**src/rtl/pep_mmacc_boram_rd_arb.sv**
```systemverilog
// pep_mmacc_boram_rd_arb: round-robin body-RAM read arbiter with in-order response routing.
// Optional stall counter under PEP_MMACC_BORAM_ARB_PERF_EN.
module pep_mmacc_boram_rd_arb #(
   parameter int REQ_NB    = 2,
   parameter int PID_W     = 5,
   parameter int DATA_W    = 11,
   parameter int TAG_DEPTH = 4
) (
   input  logic                    clk,
   input  logic                    s_rst,
   input  logic [REQ_NB*PID_W-1:0] req_pid,
   input  logic [REQ_NB-1:0]       req_parity,
   input  logic [REQ_NB-1:0]       req_vld,
   output logic [REQ_NB-1:0]       req_rdy,
   output logic [PID_W-1:0]        boram_rd_pid,
   output logic                    boram_rd_parity,
   output logic                    boram_rd_vld,
   input  logic                    boram_rd_rdy,
   input  logic [DATA_W-1:0]       boram_sxt_data,
   input  logic                    boram_sxt_data_vld,
   output logic                    boram_sxt_data_rdy,
   output logic [DATA_W-1:0]       rsp_data,
   output logic [REQ_NB-1:0]       rsp_vld,
   input  logic [REQ_NB-1:0]       rsp_rdy,
   output logic                    arb_idle,
   output logic [31:0]             perf_stall_cnt
);
   localparam int IDX_W = $clog2(REQ_NB);
   localparam int CNT_W = $clog2(TAG_DEPTH + 1);
   localparam int PTR_W = $clog2(TAG_DEPTH);

   logic [IDX_W-1:0] r_gptr, w_winner, w_head;
   logic [IDX_W-1:0] r_tag [TAG_DEPTH];
   logic [PTR_W-1:0] r_wptr, r_rptr;
   logic [CNT_W-1:0] r_cnt;
   logic [PID_W-1:0] r_rd_pid;
   logic             r_rd_vld, r_rd_parity;
   logic             w_found, w_accept, w_pop, w_has_tag;

   function automatic logic [PTR_W-1:0] f_inc(input logic [PTR_W-1:0] p);
      return (p == PTR_W'(TAG_DEPTH - 1)) ? '0 : p + 1'b1;
   endfunction

   always_comb begin
      w_found  = 1'b0;
      w_winner = '0;
      for (int k = 0; k < REQ_NB; k++) begin
         if (!w_found && req_vld[(int'(r_gptr) + k) % REQ_NB]) begin
            w_found  = 1'b1;
            w_winner = IDX_W'((int'(r_gptr) + k) % REQ_NB);
         end
      end
   end

   // cnt is compared registered: a pop in this cycle does not free a slot until next cycle
   assign w_has_tag          = r_cnt != '0;
   assign w_accept           = w_found && (r_cnt < CNT_W'(TAG_DEPTH)) && (!r_rd_vld || boram_rd_rdy);
   assign req_rdy            = w_accept ? REQ_NB'(1) << w_winner : '0;
   assign w_head             = r_tag[r_rptr];
   assign rsp_vld            = (boram_sxt_data_vld && w_has_tag) ? REQ_NB'(1) << w_head : '0;
   assign boram_sxt_data_rdy = w_has_tag && rsp_rdy[w_head];
   assign w_pop              = boram_sxt_data_vld && boram_sxt_data_rdy;
   assign rsp_data           = boram_sxt_data;
   assign arb_idle           = !w_has_tag && !r_rd_vld;
   assign boram_rd_vld       = r_rd_vld;
   assign boram_rd_pid       = r_rd_pid;
   assign boram_rd_parity    = r_rd_parity;

   always_ff @(posedge clk) begin
      if (s_rst) begin
         r_gptr   <= '0;
         r_cnt    <= '0;
         r_wptr   <= '0;
         r_rptr   <= '0;
         r_rd_vld <= 1'b0;
      end else begin
         if (w_accept) begin
            r_gptr <= (w_winner == IDX_W'(REQ_NB - 1)) ? '0 : w_winner + 1'b1;
            r_wptr <= f_inc(r_wptr);
         end
         if (w_pop) r_rptr <= f_inc(r_rptr);
         r_cnt    <= r_cnt + CNT_W'(w_accept) - CNT_W'(w_pop);
         r_rd_vld <= w_accept || (r_rd_vld && !boram_rd_rdy);
      end
   end

   always_ff @(posedge clk) begin
      if (w_accept) begin
         r_tag[r_wptr] <= w_winner;
         r_rd_pid      <= req_pid[w_winner*PID_W +: PID_W];
         r_rd_parity   <= req_parity[w_winner];
      end
   end

`ifdef PEP_MMACC_BORAM_ARB_PERF_EN
   logic [31:0] r_stall;
   always_ff @(posedge clk) begin
      if (s_rst) r_stall <= '0;
      else if (|req_vld && !w_accept && r_stall != '1) r_stall <= r_stall + 1'b1;
   end
   assign perf_stall_cnt = r_stall;
`else
   assign perf_stall_cnt = '0;
`endif

   a_rsp_tag : assert property (@(posedge clk) disable iff (s_rst) !(boram_sxt_data_vld && !w_has_tag))
      else $fatal(1, "response without tag");
endmodule
```
**config.mk**
```make
export PLATFORM = ihp-sg13g2
export DESIGN_NAME = pep_mmacc_boram_rd_arb
export DESIGN_NICKNAME = d
export VERILOG_FILES = /design/src/rtl/pep_mmacc_boram_rd_arb.sv
export SDC_FILE = /design/constraint.sdc
export NUM_CORES = 1
export LEC_CHECK = 0
export ABC_CLOCK_PERIOD_IN_PS = 2550
export BUFFER_PORTS_ARGS = -buffer_cell sg13g2_buf_2
export CORE_UTILIZATION = 48
export DETAILED_ROUTE_END_ITERATION = 16
export PLACE_DENSITY = 0.95
export SETUP_SLACK_MARGIN = 0.15
export SLEW_MARGIN = 25
export SYNTH_ARGS = -nofsm -noshare
export SYNTH_HDL_FRONTEND = slang
export SYNTH_SLANG_ARGS = --single-unit
```
**constraint.sdc**
```tcl
create_clock -name clk -period 2.55 [get_ports clk]
set_input_delay 0.51 -clock clk [delete_from_list [all_inputs] [get_ports clk]]
set_output_delay 0.51 -clock clk [all_outputs]
set_load 0.02 [all_outputs]
```
==> results of run 1 <==
==> metal layers <==
layer | track usage [%] | up-vias
Metal5 | 0 | -
Metal1 | - | 521
Metal4 | 0.0459 | 0
Metal2 | 16.4 | 367
Metal3 | 8.32 | 13
==> cell families (layout without fill, tap and decap cells) <==
| logic type | after synthesis | in the layout | synth area share (%) |
|---|---|---|---|
| XOR/XNOR | 6 | 6 | 3.91 |
| AO/OA/AOI/OAI | 19 | 19 | 7.74 |
| buffers and inverters | 50 | 49 | 16.0 |
| flip-flops | 21 | 21 | 46.2 |
| other | 2 | 53 | 0.651 |
| AND/OR/NAND/NOR | 52 | 52 | 20.4 |
| multiplexers | 5 | 5 | 5.13 |
==> where the power goes <==
group | switching, mW | internal (mW)
clock network | 0.0688 | 0.0426
logic | 0.173 | 0.136
registers | 0.0396 | 0.562
==> registers in the layout (all words and copies together), names as in the netlist, named ones only <==
register / count
boram_rd_parity: 1
boram_rd_pid: 5
boram_rd_vld: 1
r_cnt: 3
r_gptr: 1
r_rptr: 2
r_tag: 4
r_wptr: 2
==> worst max path at each step <==
stage | from | end | slack, ns
finish | boram_rd_rdy | req_rdy[1] | 0.95
global route | r_cnt[2] | rsp_vld[1] | 0.85
CTS | boram_rd_rdy | req_rdy[1] | 0.96
detailed placement | boram_rd_rdy | req_rdy[1] | 0.96
global placement | boram_rd_rdy | req_rdy[1] | 0.99
floorplan | boram_rd_rdy | req_rdy[1] | 1.11
==> area by class of cell <==
class                           instances  area share, %
Clock inverter                          3          0.616
Inverter                                4          0.821
Multi-Input combinational cell         82           31.2
Clock buffer                            5           1.71
Sequential cell                        21           38.8
Tie cell                               53           14.5
Timing Repair Buffer                   37           12.3
==> per-stage QoR <==
stage / power, mW / utilization [%]
2_1_floorplan: 0.839 / -
3_3_place_gp: 0.907 / 59.5
3_5_place_dp: 0.918 / 59.5
4_1_cts: 1.03 / 61.0
5_1_grt: 1.08 / 61.0
6_report: 1.02 / 61.0
==> Yosys cell counts, drive strengths merged <==
| cell | instances |
|---|---|
| o21ai | 5 |
| tiehi | 1 |
| mux2 | 4 |
| nor4 | 1 |
| nand3b | 1 |
| nor2b | 3 |
| nand2 | 5 |
| xnor2 | 3 |
| nor3 | 6 |
| nand4 | 1 |
| mux4 | 1 |
| and2 | 8 |
| and3 | 1 |
| tielo | 1 |
| nand3 | 2 |
| nand2b | 2 |
| or3 | 1 |
| nor2 | 21 |
| xor2 | 3 |
| inv | 4 |
| a21oi | 14 |
| buf | 46 |
| dfrbpq | 21 |
==> tightest hold or removal path: stages, from the launching register on <==
cell and delay (ns):
dfrbpq_1 0.19, nand2_1 0.04, o21ai_1 0.04
==> flow_summary.toml, run 1 <==
[status]
status = "finished, final reports clean"

[global_routing]
grt_first_pass_wirelength_um = 6650
grt_pass1_vias = 989
grt_max_degree = 9
grt.overflow.total = 0
grt_usage_pct = 5.92
antenna_found_initial = 0

[critical_path]
r2r-start = "boram_rd_vld"
crit_path_max_incr_delay_ns = 0.20
startpoint_type = "input pin"
cpMaxStageDelayCell = "or3_1"
path_buf_inv = 2
endpoint_kind = "output port"
crit_top_cell = "buf_2"
path_depth = 5
worst-r2r-cell-count = 6
cp_max_fo = 5
cp_cell_sequence = "buf_2 > nor2b_1 > or3_1 > nor2_1 > buf_2"
crit_type = "in2out"
r2r_slack_ns = 1.36
critPathRequiredTime_ns = 2.04
arrival_ns = 1.09
r2r-end = "r_tag[1]"
crit_family = "simple AND/OR/NAND/NOR gates"

[timing]
setup-tns-final_ns = 0
worst_slew_pin_slew_ns = 0.252
rsz0062_at_grt = "false"
holdWs_ns = 0.303
setup_viol = 0
finClkSkew_ns = 0.00628
slew_headroom_pct = 90.0
slew_violations = 0
fmax_ghz = 0.623
drv_fanout = 0
fin_crit_ns = 1.60
layout_worst_path_cycle_share_pct = 62.9
final-hold-violation-count = 0
worst_slack_ns = 0.946

[clocking]
postCtsHoldBufs = 0
clock_sinks = 21
cts_made_buffers = 5
tritoncts = "done"
clockRootBuffer = "buf_2"
path_clk_slew_ns = 0.06
cts_buffer_depth = 2
cts_resized = 0
ctsHtreeMaxLevel = 2
post-cts-setup-buffers = 0
insertion_delay_ns = 0.20

[die]
tap_cells = 0
dieWidth_um = 103
initial_utilization_pct = 51.2
num_rows = 17
die_h_um = 103
coreArea_um2 = 4350
pin_count = 87
dieArea_um2 = 10600

[power_and_ir_drop]
ir_drop_v = 0.00367
power_density_nw_per_um2 = 386
p_leak_nw = 114

[hold_path]
hold_start = "r_tag[2]"
min_to = "r_tag[2]"
hold_path.class = "reg2reg"
min_path_cells = 2

[layout]
drive_above_1_share_pct = 20.0
stdcell_count = 205
diodes = 0
mostFrequentLayoutCell = "buf_2"
nNetsFinal = 235
synthToLayoutAreaGrowth_pct = 19.0
seq_area_um2 = 1030
multiInputGateArea_um2 = 827
design_area_um2 = 2650
layout_common_cells = "buf_2 (37), tielo (32), nor2_1 (21), dfrbpq_1 (21), tiehi (21)"
n_fill_cell = 246

[place]
place_ws_ns = 0.958
place_inst = 197
place_area_um2 = 2590
gp_congestion = 0.532
numPortBuffers = 32
dp_hpwl_um = 3640

[synthesis]
syn_inst = 155
ys_top_cells_by_area = "dfrbpq_1 (46%), buf_1 (15%), nor2_1 (6.8%)"
synth_top_area_share_pct = 46.2
syn_avg_cell_area_um2 = 14.4
synth_area_um2 = 2230
ys_seq_elements = 21
yosys_warnings = 1
synth_area_leader_cell = "dfrbpq_1"
synth_cell_types = 26
ys_seq_area_share_pct = 46.2

[routing]
vias = 901
wl_per_cell_um = 20.8
route.metal3.wl_um = 1680
vias_per_cell = 4.40
drc_errors = 0
firstDrtPassIters = 4
first_iter_violations = 52
topRoutingLayerUsed = "Metal4"
postRouteAntennaNets = 0
wl_um = 4270
wl_metal2_um = 2500
wl_metal4_um = 84

[run]
maxCapViolCount = 0
No activity file was read; power rests on OpenSTA's default activity.
==> run 2, diff against run 1 <==
--- a/config.mk
+++ b/config.mk
@@ -5,11 +5,11 @@
 export SDC_FILE = /design/constraint.sdc
 export NUM_CORES = 1
 export LEC_CHECK = 0
-export ABC_CLOCK_PERIOD_IN_PS = 2550
+export ABC_CLOCK_PERIOD_IN_PS = 1560
 export BUFFER_PORTS_ARGS = -buffer_cell sg13g2_buf_2
-export CORE_UTILIZATION = 48
+export CORE_UTILIZATION = 44
 export DETAILED_ROUTE_END_ITERATION = 16
-export PLACE_DENSITY = 0.95
+export PLACE_DENSITY = 0.92
 export SETUP_SLACK_MARGIN = 0.15
 export SLEW_MARGIN = 25
 export SYNTH_ARGS = -nofsm -noshare
==> constraint.sdc (replaced) <==
create_clock -name clk -period 1.56 [get_ports clk]
set_input_delay 0.312 -clock clk [delete_from_list [all_inputs] [get_ports clk]]
set_output_delay 0.312 -clock clk [all_outputs]
set_load 0.02 [all_outputs]
==> flow_summary.toml, run 2 (synthesis results as in run 1) <==
[clocking]
cts_buffer_depth = 2
cts_made_buffers = 5
insertion_delay_ns = 0.19
path_clk_slew_ns = 0.04
clock_sinks = 21
tritoncts = "done"
postCtsHoldBufs = 0
post-cts-setup-buffers = 0
ctsHtreeMaxLevel = 2
cts_resized = 0
clockRootBuffer = "buf_4"

[critical_path]
worst-r2r-cell-count = 5
crit_path_max_incr_delay_ns = 0.28
cpMaxStageDelayCell = "mux4_1"
endpoint_kind = "output port"
arrival_ns = 1.01
path_buf_inv = 1
crit_type = "reg2out"
r2r_slack_ns = 0.42
critPathRequiredTime_ns = 1.25
crit_family = "multiplexers"
startpoint_type = "flip-flop"
cp_cell_sequence = "mux4_1 > mux2_2 > nor2_1 > buf_2"
cp_max_fo = 4

[die]
pin_count = 87
initial_utilization_pct = 46.4
dieArea_um2 = 11300
coreArea_um2 = 4800
die_h_um = 106
num_rows = 18
dieWidth_um = 106
tap_cells = 0

[hold_path]
hold_path.class = "in2reg"
min_to = "r_gptr"
hold_start = "s_rst"
min_path_cells = 2

[place]
numPortBuffers = 32
dp_hpwl_um = 3580
gp_congestion = 0.514

[layout]
drive_above_1_share_pct = 20.5
diodes = 0
final_core_util_pct = 55.9
layout_common_cells = "tielo (32), buf_2 (32), nor2_1 (21), dfrbpq_1 (21), tiehi (21)"
largest_reg_flops = 5
nNetsFinal = 235
synthToLayoutAreaGrowth_pct = 20.5

[routing]
drc_errors = 0
wl_metal4_um = 43
route.metal3.wl_um = 1630
vias = 924
vias_per_cell = 4.51
wl_per_cell_um = 20.5
firstDrtPassIters = 4
postRouteAntennaNets = 0
first_iter_violations = 32
wl_metal2_um = 2530
wl_um = 4210

[status]
status = "finished, final reports clean"

[power_and_ir_drop]
p_leak_nw = 142
power_density_nw_per_um2 = 649
ir_drop_v = 0.00344

[global_routing]
grt_first_pass_wirelength_um = 6270
grt_pass1_vias = 957
antenna_found_initial = 0
grt.overflow.total = 0
grt_max_degree = 9
grt_usage_pct = 5.27

[timing]
slew_violations = 0
rsz0062_at_grt = "false"
drv_fanout = 0
setup-tns-final_ns = 0
fmax_ghz = 0.757
layout_worst_path_cycle_share_pct = 84.7
setup_viol = 0
fin_crit_ns = 1.32
slew_headroom_pct = 92.6
final-hold-violation-count = 0
worst_slew_pin_slew_ns = 0.186
finClkSkew_ns = 0.00346

[run]
maxCapViolCount = 0
-- run 2: cell count changes in the layout (fill, tap and decap cells not counted) --
cell    change
buf_2       -5
buf_4       +5
nor3_1      -1
nor3_2      +1
-- run 2: final cells by class --
type	count	area [µm²]
Multi-Input combinational cell	82	835
Tie cell	53	385
Timing Repair Buffer	37	327
Fill cell	286	2120
Inverter	4	21.8
Clock inverter	3	16.3
Sequential cell	21	1030
Clock buffer	5	72.6
-- run 2: how the worst max path moves through the flow --
stage | to | slack (ns) | depth (start not counted)
6_report | boram_sxt_data_rdy | 0.24 | 4
3_3_place_gp | boram_rd_pid[1] | 0.37 | 7
3_5_place_dp | boram_rd_pid[2] | 0.32 | 7
4_1_cts | rsp_vld[1] | 0.22 | 4
5_1_grt | boram_sxt_data_rdy | 0.18 | 4
2_1_floorplan | r_tag[1] | 0.49 | 5
-- run 2: metrics by stage --
stage          cell area [µm²]  total power [mW]  hold WS (ns)  setup WS (ns)  cells
6_report                  2690              1.74         0.259          0.238    205
5_1_grt                   2690              1.84         0.247          0.176    205
4_1_cts                   2680              1.74         0.253          0.216    205
3_5_place_dp              2590              1.50         0.290          0.322    197
3_3_place_gp              2590              1.48         0.282          0.375    197
2_1_floorplan             2600              1.37         0.262          0.487    206
-- run 2: layer usage --
layer,track usage [%],vias up,share of wire [%]
Metal1,-,523,-
Metal2,14.6,387,60
Metal3,7.35,14,39
Metal4,0.0438,0,1.0
Metal5,0,-,0
-- run 2: power breakdown --
| part | switching, mW | internal, mW |
|---|---|---|
| Clock | 0.118 | 0.124 |
| Combinational | 0.282 | 0.225 |
| Sequential | 0.0702 | 0.923 |
| Total | 0.470 | 1.27 |
